**config.mk**
```make
export PLATFORM = asap7
export DESIGN_NAME = alu_flags
export DESIGN_NICKNAME = d
export VERILOG_FILES = /design/src/rtl/alu_flags.sv
export SDC_FILE = /design/constraint.sdc
export NUM_CORES = 1
export LEC_CHECK = 0
export BUFFER_PORTS_ARGS = -buffer_cell BUFx2_ASAP7_75t_R
export CORE_ASPECT_RATIO = 1.5
export CORE_MARGIN = 1.2
export CORE_UTILIZATION = 46
export CORNER = TC
export DETAILED_ROUTE_END_ITERATION = 10
export MAX_ROUTING_LAYER = M5
export PLACE_DENSITY = 0.69
export SLEW_MARGIN = 20
export SYNTH_ARGS = -nofsm -noshare
export SYNTH_HDL_FRONTEND = slang
export SYNTH_SLANG_ARGS = --single-unit
```
**constraint.sdc**
```tcl
# times in ps, capacitances in fF
create_clock -name clk -period 525 [get_ports clk]
set_input_delay 52.5 -clock clk [delete_from_list [all_inputs] [get_ports clk]]
set_output_delay 52.5 -clock clk [all_outputs]
set_load 5 [all_outputs]
```
**src/rtl/alu_flags.sv**
```systemverilog
// ============================================================================
//  Module   : alu_flags
//  Purpose  : 8-bit combinational ALU with registered carry/zero flags and
//             a one-deep shadow copy of the flags for interrupt entry/exit.
//  Revision : 1.0  initial release
// ============================================================================
`default_nettype none

module alu_flags (
    input  logic       clk,
    input  logic       RST,
    input  logic [7:0] A,
    input  logic [7:0] B,
    input  logic [3:0] SEL,
    input  logic       FLG_LD,
    input  logic       FLG_C_SET,
    input  logic       FLG_C_CLR,
    input  logic       FLG_SHAD_LD,
    input  logic       FLG_LD_SEL,
    output logic [7:0] RESULT,
    output logic       C_FLAG,
    output logic       Z_FLAG
);

    localparam logic [3:0] c_OP_ADD  = 4'd0;
    localparam logic [3:0] c_OP_ADDC = 4'd1;
    localparam logic [3:0] c_OP_SUB  = 4'd2;
    localparam logic [3:0] c_OP_SUBC = 4'd3;
    localparam logic [3:0] c_OP_CMP  = 4'd4;
    localparam logic [3:0] c_OP_AND  = 4'd5;
    localparam logic [3:0] c_OP_OR   = 4'd6;
    localparam logic [3:0] c_OP_EXOR = 4'd7;
    localparam logic [3:0] c_OP_TEST = 4'd8;
    localparam logic [3:0] c_OP_LSL  = 4'd9;
    localparam logic [3:0] c_OP_LSR  = 4'd10;
    localparam logic [3:0] c_OP_ROL  = 4'd11;
    localparam logic [3:0] c_OP_ROR  = 4'd12;
    localparam logic [3:0] c_OP_ASR  = 4'd13;
    localparam logic [3:0] c_OP_MOV  = 4'd14;

    logic       r_c_flag;
    logic       r_z_flag;
    logic       r_shad_c;
    logic       r_shad_z;
    logic [8:0] w_ext;
    logic [7:0] w_result;
    logic       w_co;
    logic       w_zero;
    logic       w_cin;

    assign w_cin = r_c_flag;

    // Arithmetic ops run 9 bits wide; bit 8 is carry for add and borrow for subtract.
    always_comb begin
        w_ext    = 9'd0;
        w_result = 8'h00;
        w_co     = 1'b0;
        case (SEL)
            c_OP_ADD: begin
                w_ext    = {1'b0, A} + {1'b0, B};
                w_result = w_ext[7:0];
                w_co     = w_ext[8];
            end
            c_OP_ADDC: begin
                w_ext    = {1'b0, A} + {1'b0, B} + {8'd0, w_cin};
                w_result = w_ext[7:0];
                w_co     = w_ext[8];
            end
            c_OP_SUB, c_OP_CMP: begin
                w_ext    = {1'b0, A} - {1'b0, B};
                w_result = w_ext[7:0];
                w_co     = w_ext[8];
            end
            c_OP_SUBC: begin
                w_ext    = {1'b0, A} - {1'b0, B} - {8'd0, w_cin};
                w_result = w_ext[7:0];
                w_co     = w_ext[8];
            end
            c_OP_AND, c_OP_TEST: w_result = A & B;
            c_OP_OR:             w_result = A | B;
            c_OP_EXOR:           w_result = A ^ B;
            c_OP_LSL: begin
                w_result = {A[6:0], w_cin};
                w_co     = A[7];
            end
            c_OP_LSR: begin
                w_result = {w_cin, A[7:1]};
                w_co     = A[0];
            end
            c_OP_ROL: begin
                w_result = {A[6:0], A[7]};
                w_co     = A[7];
            end
            c_OP_ROR: begin
                w_result = {A[0], A[7:1]};
                w_co     = A[0];
            end
            c_OP_ASR: begin
                w_result = {A[7], A[7:1]};
                w_co     = A[0];
            end
            c_OP_MOV: begin
                w_result = B;
                w_co     = w_cin;
            end
            default: begin
                w_result = 8'h00;
                w_co     = 1'b0;
            end
        endcase
    end

    assign w_zero = (w_result == 8'h00);

    // Shadow capture reads the pre-edge flags, so a simultaneous restore swaps.
    always_ff @(posedge clk) begin
        if (RST) begin
            r_c_flag <= 1'b0;
            r_z_flag <= 1'b0;
            r_shad_c <= 1'b0;
            r_shad_z <= 1'b0;
        end else begin
            if (FLG_LD_SEL)     r_c_flag <= r_shad_c;
            else if (FLG_C_SET) r_c_flag <= 1'b1;
            else if (FLG_C_CLR) r_c_flag <= 1'b0;
            else if (FLG_LD)    r_c_flag <= w_co;

            if (FLG_LD_SEL)     r_z_flag <= r_shad_z;
            else if (FLG_LD)    r_z_flag <= w_zero;

            if (FLG_SHAD_LD) begin
                r_shad_c <= r_c_flag;
                r_shad_z <= r_z_flag;
            end
        end
    end

    assign RESULT = w_result;
    assign C_FLAG = r_c_flag;
    assign Z_FLAG = r_z_flag;

endmodule

`default_nettype wire

```
==> results of run 1 <==
## synthesized netlist by cell type (9+ instances only)
library cell / instances
AND2x2: 25
INVx1: 32
AO32x1: 11
BUFx3: 9
XNOR2x2: 21
OA21x2: 13
AO21x1: 25
BUFx2: 9
AND3x1: 18
OR3x1: 15
OA211x2: 11
NAND2x1: 22
MAJx2: 11
## per-layer routing
metal	routed length [um]	part of all wire, %	GRT usage, %
M2	294	32	17.0
M3	514	57	20.5
M4	76	8.4	0.558
M5	22	2.4	1.60
M6	0	0	-
M7	0	0	-
## report_power, final
group	switching, mW	total (mW)	internal [mW]	leakage [nW]
clock network	0.00402	0.00977	0.00576	0.205
registers	0.000729	0.0105	0.00980	0.900
logic	0.0537	0.100	0.0463	27.7
## critical path, delay by kind of cell
family	cells	cell delay (ps)
AOI/OAI and AO/OA	1	17
xor gates and xnor gates	2	69
adders and majority gates	3	104
buffers and inverters	4	91
and+or+nand+nor	3	98
## registers in the layout, summed over array words and instances (netlist names)
| register | count |
|---|---|
| C_FLAG | 1 |
| Z_FLAG | 1 |
| r_shad_c | 1 |
| r_shad_z | 1 |
## kinds of logic (layout without fill, tap and decap cells)
logic type	count (synthesis)	count (layout)	synth area share, %
buf+inv	61	75	11.6
xor+xnor	31	31	14.0
simple gates	123	123	32.5
fa+ha+maj	13	13	5.14
flops	4	4	3.24
compound gates	98	98	33.5
## final timing paths
check | end | depth (start not counted) | start
hold / removal | C_FLAG | 3 | RST
hold reg to reg | r_shad_z | 2 | r_shad_z
setup / recovery | RESULT[7] | 13 | A[0]
setup reg to reg | Z_FLAG | 8 | C_FLAG
## layout by cell type (no fill, tap or decap), types with 2 or more instances in the layout
cell / n
AO21x1: 25
AND3x1: 18
MAJx2: 11
INVx2: 3
OA21x2: 13
AO31x2: 4
XOR2x2: 6
OR3x1: 15
AO22x1: 4
AO32x1: 11
XNOR2x1: 4
OA211x2: 11
OAI21x1: 7
AND4x1: 7
AND5x1: 2
FAx1: 2
NAND2x1: 22
XNOR2x2: 21
NOR3x1: 2
AO222x2: 3
INVx1: 32
AOI211x1: 2
OR5x1: 3
AOI221x1: 5
AOI21x1: 2
NOR2x1: 7
AO221x1: 8
NAND3x1: 2
OR2x2: 8
DFFHQNx1: 4
BUFx2: 39
OR4x1: 8
AND2x2: 25
## stage by stage
step                      utilization (%)  instance area, sq um  cells
final                                51.1                  38.6    422
after CTS                            51.1                  38.6    422
after floorplan                         -                  36.0    330
after global placement               50.8                  38.4    419
after detailed placement             50.8                  38.4    419
after global routing                 51.1                  38.6    422
## cell type report
cell class | instances | share of cell area [%]
Inverter | 35 | 4.08
Timing Repair Buffer | 37 | 7.02
Clock buffer | 3 | 0.566
Tap cell | 78 | 5.89
Sequential cell | 4 | 3.02
Multi-Input combinational cell | 265 | 79.4
==> metrics.sh, run 1 <==
WORST_EP_REQUIRED_TIME_PS=473
FINAL.MIN_CLOCK_PERIOD_PS=487
AVG_WL_PER_CELL_UM=2.15
FILLERS=442
FP.DIEAREA_SQ_UM=127
POSTROUTEWIRELENGTH_UM=908
WORSTMARGINPINSLEW_PS=92.0
GRT_PASS1_WL_MM=1.42
MAXCAPVIOLCOUNT=0
POST_SYNTH_INST_COUNT=330
FIN_WORST_SKEW_PS=2.25
DRT_DRC_VIOLATIONS_LEFT=0
YS_WARN_COUNT=1
FINALWEIGHTEDCONGESTION=0.646
INITIAL_UTILIZATION_PCT=47.6
HOLD_WS_PS=56.7
HOLD_VIOL=0
FINAL-MAX-SLEW-VIOLATION-COUNT=0
SYNTH.LIB_CELLS_USED.DISTINCT=42
HPWLAFTERDP_UM=736
SETUP_TOTAL_NEG_SLACK_PS=0
NNETSFINAL=375
FIRST_GLOBAL_VIAS=2902
N_ANTENNA_CELL=0
SYN_NETS=359
SETUP_REPAIR_AFTER_GLOBAL_ROUTING_MISSED_ITS_MARGIN='false'
WORSTSKEWPAIRLATENCY_PS=35
MAX_FREQ_GHz=2.05
SEQUENTIAL_CELL_AREA_SQ_UM=1.17
DIE-HEIGHT_UM=13.2
DRT_ITER0_DRC=104
DRIVE_ABOVE_1_SHARE_PCT=43.9
MAX_SLEW_MARGIN_PCT=71.3
CLK_PATH_BUF_DEPTH=2
DIEWIDTH_UM=9.62
PATH_CELLS='BUFx2 -> INVx1 -> AND2x2 -> FAx1 -> MAJx2 -> MAJx2 -> XNOR2x2 -> AND3x1 -> AND3x1 -> XNOR2x2 -> AOI221x1 -> INVx1 -> BUFx2'
SYNTH-SEQ-AREA-SHARE_PCT=3.24
CLOCK_TREE.HTREE_LEVEL_COUNT=1
AREA_GROWTH_SYN_TO_LAYOUT_PCT=7.21
CTS.SINKS=4
CTS-RESIZED-GATES=0
FIRSTDRTPASSITERS=5
DRT.ANTENNA.VIOLATING_NETS=0
PRE_CTS_WS_PS=38.1
IR_WORST_VDD_mV=0.685
VIAS=3166
GLOBALROUTETOTALUTIL_PCT=11.0
CLOCK-ROOT-BUFFER='BUFx2'
MAXIMUM_NUMBER_OF_PINS_ON_ONE_NET_BEFORE_GLOBAL_ROUTE_REPAIR=18
POWER_DENSITY_nW_PER_UM2=3120
SYN_AREA_PER_CELL_SQ_UM=0.109
PORT_BUFFERS=36
RESULT_OF_THE_RUN='complete, no violations'
SYNTHDOMINANTAREACELLTYPE='XNOR2x2'
POST_SYNTH_INSTANCE_AREA_SQ_UM=36.0
LAYOUT_SETUP_WS_PS=37.7
CP.ARRIVAL_PS=435
CORE_SQ_UM=75.6
CLKSLEWWORSTSETUPHOLDPATHS_PS=12
POSTSYNTHREGISTERBITS=4
WORST_PATH_MAX_DELAY_CELL='MAJx2'
TIMING_WORST_SETUP_PATH_TYPE='in2out'
CRITICAL-PATH-MAX-STAGE-DELAY_PS=42
MULTI_INPUT_COMB_AREA_SQ_UM=30.7
AGGREGATE_GLOBAL_ROUTING_OVERFLOW=0
CP-START-KIND='input pin'
FINAL_MIN_PERIOD_OVER_CLOCK_PERIOD_PCT=92.8
NETLIST_TOP_CELLS_AREA='XNOR2x2 (9.4%), AND2x2 (6.1%), AO21x1 (6.1%)'
SYNTH_FF_TYPE='DFFHQNx1'
WORST_SETUP_PATH_END_KIND='output pin'
SYNTHDOMINANTCELLAREASHARE_PCT=9.35
P_LEAK_nW=28.8
TRITONCTS_CLOCK_TREE='done'
MAX_FANOUT_ON_CRITICAL_PATH=10
FLOORPLAN.IO_PINS=37
NUMBER_OF_CELL_ROWS=39
TIMING.REG2REG.SETUP_SLACK_PS=164
SETUP_VIOL=0
ASYNC_RESET_FF_SHARE_PCT=0
POST-LAYOUT-TOTAL-POWER_uW=120
POST-CTS-SETUP-BUFFERS=0
CTS_HOLD_BUFFERS=0
MIN-DELAY-PATH-CLASS='in2reg'
ROUTED_VIA_DENSITY=7.50
CTS_MADE_BUFFERS=3
Note: power is estimated with default switching activity, not from simulation.
==> run 2: changes to the inputs <==
Settings changed: RECOVER_POWER from default to 50, SLEW_MARGIN 20 to default.
==> metrics.sh, run 2 (synthesized netlist as in run 1, its figures left out) <==
FINAL-MAX-SLEW-VIOLATION-COUNT=0
WORST_EP_REQUIRED_TIME_PS=473
WORSTMARGINPINSLEW_PS=92.0
PRE_CTS_WS_PS=38.1
PORT_BUFFERS=36
SETUP_REPAIR_AFTER_GLOBAL_ROUTING_MISSED_ITS_MARGIN='false'
CLOCK_TREE.HTREE_LEVEL_COUNT=1
SETUP_VIOL=0
DIEWIDTH_UM=9.62
CTS-RESIZED-GATES=0
AREA_GROWTH_SYN_TO_LAYOUT_PCT=7.16
FLOORPLAN.IO_PINS=37
FINAL.MIN_CLOCK_PERIOD_PS=487
WORST_SETUP_PATH_END_KIND='output pin'
FP.DIEAREA_SQ_UM=127
POST-CTS-SETUP-BUFFERS=0
MIN-DELAY-PATH-CLASS='in2reg'
VIAS=3166
N_ANTENNA_CELL=0
FIRST_GLOBAL_VIAS=2902
CLKSLEWWORSTSETUPHOLDPATHS_PS=12
AGGREGATE_GLOBAL_ROUTING_OVERFLOW=0
SETUP_TOTAL_NEG_SLACK_PS=0
CP.ARRIVAL_PS=435
IR_WORST_VDD_mV=0.685
TIMING_WORST_SETUP_PATH_TYPE='in2out'
POSTROUTEWIRELENGTH_UM=908
CTS.SINKS=4
NUMBER_OF_CELL_ROWS=39
AVG_WL_PER_CELL_UM=2.15
FIRSTDRTPASSITERS=5
CTS_HOLD_BUFFERS=0
RESULT_OF_THE_RUN='complete, no violations'
TRITONCTS_CLOCK_TREE='done'
WORSTSKEWPAIRLATENCY_PS=35
DRT.ANTENNA.VIOLATING_NETS=0
DRT_ITER0_DRC=104
FIN_WORST_SKEW_PS=2.25
INITIAL_UTILIZATION_PCT=47.6
CTS_MADE_BUFFERS=3
LAYOUT_SETUP_WS_PS=37.7
CORE_SQ_UM=75.6
DRIVE_ABOVE_1_SHARE_PCT=43.6
HPWLAFTERDP_UM=736
CLK_PATH_BUF_DEPTH=2
P_LEAK_nW=28.8
CP-START-KIND='input pin'
HOLD_VIOL=0
MAX_FREQ_GHz=2.05
FINAL_MIN_PERIOD_OVER_CLOCK_PERIOD_PCT=92.8
FINALWEIGHTEDCONGESTION=0.646
MAXIMUM_NUMBER_OF_PINS_ON_ONE_NET_BEFORE_GLOBAL_ROUTE_REPAIR=18
MOST-COMMON-LAYOUT-CELLS='BUFx2 (39), INVx1 (33), AND2x2 (25), AO21x1 (25), NAND2x1 (22)'
NNETSFINAL=375
ROUTED_VIA_DENSITY=7.50
MAX_FANOUT_ON_CRITICAL_PATH=10
GLOBALROUTETOTALUTIL_PCT=11.0
DRT_DRC_VIOLATIONS_LEFT=0
POWER_DENSITY_nW_PER_UM2=3120
MAX_SLEW_MARGIN_PCT=71.3
MOSTFREQUENTLAYOUTCELL='BUFx2'
DIE-HEIGHT_UM=13.2
MAXCAPVIOLCOUNT=0
CLOCK-ROOT-BUFFER='BUFx2'
TIMING.REG2REG.SETUP_SLACK_PS=152
GRT_PASS1_WL_MM=1.42
==> run 2: metal layers <==
| layer | part of all wire (%) | global-route usage (%) | up-vias | routed length [um] |
|---|---|---|---|---|
| M1 | - | - | 1224 | - |
| M2 | 32 | 17.0 | 1678 | 294 |
| M3 | 57 | 20.5 | 234 | 514 |
| M4 | 8.4 | 0.558 | 30 | 76 |
| M5 | 2.4 | 1.60 | 0 | 22 |
| M6 | 0 | - | 0 | 0 |
| M7 | 0 | - | - | 0 |
==> run 2: final cells by class <==
type / count / area, sq um
clock buffers: 3 / 0.219
fillers: 441 / 37.0
inverters: 35 / 1.56
multi-input cells: 265 / 30.7
flip-flops and latches: 4 / 1.17
well taps: 78 / 2.27
repair buffers: 37 / 2.71
==> run 2: where the power goes <==
part	total, mW	switching, mW	leakage (nW)	internal [mW]
clock	0.00977	0.00402	0.205	0.00576
sequential	0.0105	0.000682	0.900	0.00980
combinational	0.100	0.0537	27.7	0.0463
==> run 2: worst max-delay path: stages <==
cell	delay, ps
BUFx2	29
INVx1	23
AND2x2	25
FAx1	33
MAJx2	42
MAJx2	29
XNOR2x2	33
AND3x1	40
AND3x1	32
XNOR2x2	36
AOI221x1	17
INVx1	12
BUFx2	28
==> run 2: metrics by stage <==
stage	utilization, %	hold WS [ps]	area (sq um)	power [mW]	instances
after floorplan	-	71.9	36.0	0.100	330
after global placement	50.8	75.4	38.4	0.110	419
after detailed placement	50.8	75.9	38.4	0.110	419
after CTS	51.1	56.3	38.6	0.120	422
after global routing	51.0	58.7	38.6	0.124	422
final	51.0	56.7	38.6	0.120	422
==> run 2: worst paths after layout <==
| path | endpoint | cells after the start | startpoint |
|---|---|---|---|
| worst min-delay path | C_FLAG | 3 | RST |
| worst max-delay path | RESULT[7] | 13 | A[0] |
| worst max register to register | Z_FLAG | 8 | C_FLAG |
| worst min register to register | r_shad_z | 2 | r_shad_z |
==> run 3: changes to the inputs <==
Settings changed: CORE_MARGIN 1.2 to default, SLEW_MARGIN from default to 20.
==> metrics.sh, run 3 (synthesized netlist as in run 1, its figures left out) <==
RESULT_OF_THE_RUN='complete, no violations'
DIEWIDTH_UM=9.22
GRT_PASS1_WL_MM=1.39
ROUTED_VIA_DENSITY=7.41
HOLD_VIOL=0
FP.DIEAREA_SQ_UM=118
UTILIZATION_PCT=51.0
POSTROUTEWIRELENGTH_UM=883
P_LEAK_nW=28.8
FINAL-MAX-SLEW-VIOLATION-COUNT=0
MOST-COMMON-LAYOUT-CELLS='BUFx2 (39), INVx1 (33), AND2x2 (25), AO21x1 (25), NAND2x1 (22)'
SW_FRAC_OF_TOTAL_PCT=48.4
M3_LENGTH_UM=493
WORSTMARGINPINSLEW_PS=90.9
TRITONCTS_CLOCK_TREE='done'
DRT.ANTENNA.VIOLATING_NETS=0
MIN-DELAY-PATH-CLASS='in2reg'
DRT_DRC_VIOLATIONS_LEFT=0
MOSTFREQUENTLAYOUTCELL='BUFx2'
FLOORPLAN.IO_PINS=37
CLK_PATH_BUF_DEPTH=2
MAX_FREQ_GHz=2.05
POST-LAYOUT-TOTAL-POWER_uW=120
CTS_HOLD_BUFFERS=0
FINAL_MIN_PERIOD_OVER_CLOCK_PERIOD_PCT=92.8
SEQPWRFRAC_PCT=8.7
MAXCAPVIOLCOUNT=0
CTS-RESIZED-GATES=0
INITIAL_UTILIZATION_PCT=47.6
WORSTSKEWPAIRLATENCY_PS=35
RR_STARTPOINT='C_FLAG'
CP-ENDPOINT='RESULT[7]'
PRE_CTS_WS_PS=37.3
GLOBALROUTETOTALUTIL_PCT=11.8
POWER_DENSITY_nW_PER_UM2=3110
TIMING.REG2REG.SETUP_SLACK_PS=152
N_ANTENNA_CELL=0
CTS_MADE_BUFFERS=3
SETUP_REPAIR_AFTER_GLOBAL_ROUTING_MISSED_ITS_MARGIN='false'
CORE_SQ_UM=75.6
FIRST_GLOBAL_VIAS=2950
FIN_WORST_SKEW_PS=1.94
MAX_FANOUT_ON_CRITICAL_PATH=10
FILLERS=427
MAX_SLEW_MARGIN_PCT=71.6
AGGREGATE_GLOBAL_ROUTING_OVERFLOW=0
CP-START-KIND='input pin'
PORT_BUFFERS=36
DETAIL_ROUTE.WIRELENGTH.M2_UM=308
LAYOUT_SETUP_WS_PS=37.7
POWER_FRAC_CLOCK_PCT=8.2
HPWLAFTERDP_UM=725
MAXIMUM_NUMBER_OF_PINS_ON_ONE_NET_BEFORE_GLOBAL_ROUTE_REPAIR=18
SETUP_VIOL=0
DR_WL_M4_UM=53
CLOCK_TREE.HTREE_LEVEL_COUNT=1
CLOCK-ROOT-BUFFER='BUFx2'
DRIVE_ABOVE_1_SHARE_PCT=43.6
CTS.SINKS=4
NNETSFINAL=375
FINAL.MIN_CLOCK_PERIOD_PS=487
STARTPOINT='A[0]'
FINALWEIGHTEDCONGESTION=0.627
DRT_ITER0_DRC=69
SETUP_TOTAL_NEG_SLACK_PS=0
DIE-HEIGHT_UM=12.8
IR_WORST_VDD_mV=0.741
CP.ARRIVAL_PS=435
INTPOWER_uW=61.9
NUMBER_OF_CELLS_ON_THE_WORST_REG_TO_REG_PATH=8
WORST_EP_REQUIRED_TIME_PS=473
NUMBER_OF_CELL_ROWS=39
NET-SWITCHING-POWER_uW=58.1
CRIT-REG2REG-CAPTURE='Z_FLAG'
CLKSLEWWORSTSETUPHOLDPATHS_PS=12
VIAS=3127
ROUTE.TOP_LAYER_USED='M5'
SHARE_COMB_OF_TOTAL_POWER_PCT=83.1
TIMING_WORST_SETUP_PATH_TYPE='in2out'
FIRSTDRTPASSITERS=4
AVG_WL_PER_CELL_UM=2.09
WORST_SETUP_PATH_END_KIND='output pin'
POST-CTS-SETUP-BUFFERS=0
AREA_GROWTH_SYN_TO_LAYOUT_PCT=7.16
[run 3: how the worst min path moves through the flow]
stage | startpoint | to | depth (start not counted)
3_5_place_dp | r_shad_z | r_shad_z | 2
4_1_cts | RST | C_FLAG | 3
6_report | RST | C_FLAG | 3
2_1_floorplan | FLG_SHAD_LD | r_shad_z | 1
5_1_grt | FLG_SHAD_LD | r_shad_c | 2
3_3_place_gp | r_shad_z | r_shad_z | 2
[run 3: worst max-delay path, stage by stage]
cell and delay [ps]:
BUFx2 29, INVx1 24, AND2x2 25, FAx1 32
MAJx2 42, MAJx2 29, XNOR2x2 33, AND3x1 40
AND3x1 32, XNOR2x2 36, AOI221x1 18, INVx1 12
BUFx2 28
[run 3: per-stage QoR]
| stage | cells | area, sq um | hold WS (ps) |
|---|---|---|---|
| 2_1_floorplan | 330 | 36.0 | 71.9 |
| 3_3_place_gp | 419 | 38.4 | 75.4 |
| 3_5_place_dp | 419 | 38.4 | 75.9 |
| 4_1_cts | 422 | 38.6 | 56.0 |
| 5_1_grt | 422 | 38.6 | 56.8 |
| 6_report | 422 | 38.6 | 56.4 |
[run 3: cell type report]
cell class	count	area (sq um)	share of cell area (%)
multi-input combinational	265	30.7	79.4
sequential	4	1.17	3.02
inverter	35	1.56	4.04
tap	78	2.27	5.89
clock buffer	3	0.219	0.567
timing repair buffer	37	2.71	7.03
[run 3: metal layers]
layer,up-vias,track usage (%)
M3,177,21.8
M4,28,0.616
M6,0,-
M1,1222,-
M7,-,-
M5,0,2.31
M2,1700,18.2
[run 3: power by group through the flow]
stage,logic (mW),registers (mW),clock network [mW]
floorplan,0.0898,0.0102,0
global placement,0.0990,0.0107,0
detailed placement,0.0994,0.0107,0
CTS,0.0996,0.0105,0.00969
global route,0.104,0.0105,0.0102
finish,0.0998,0.0104,0.00984
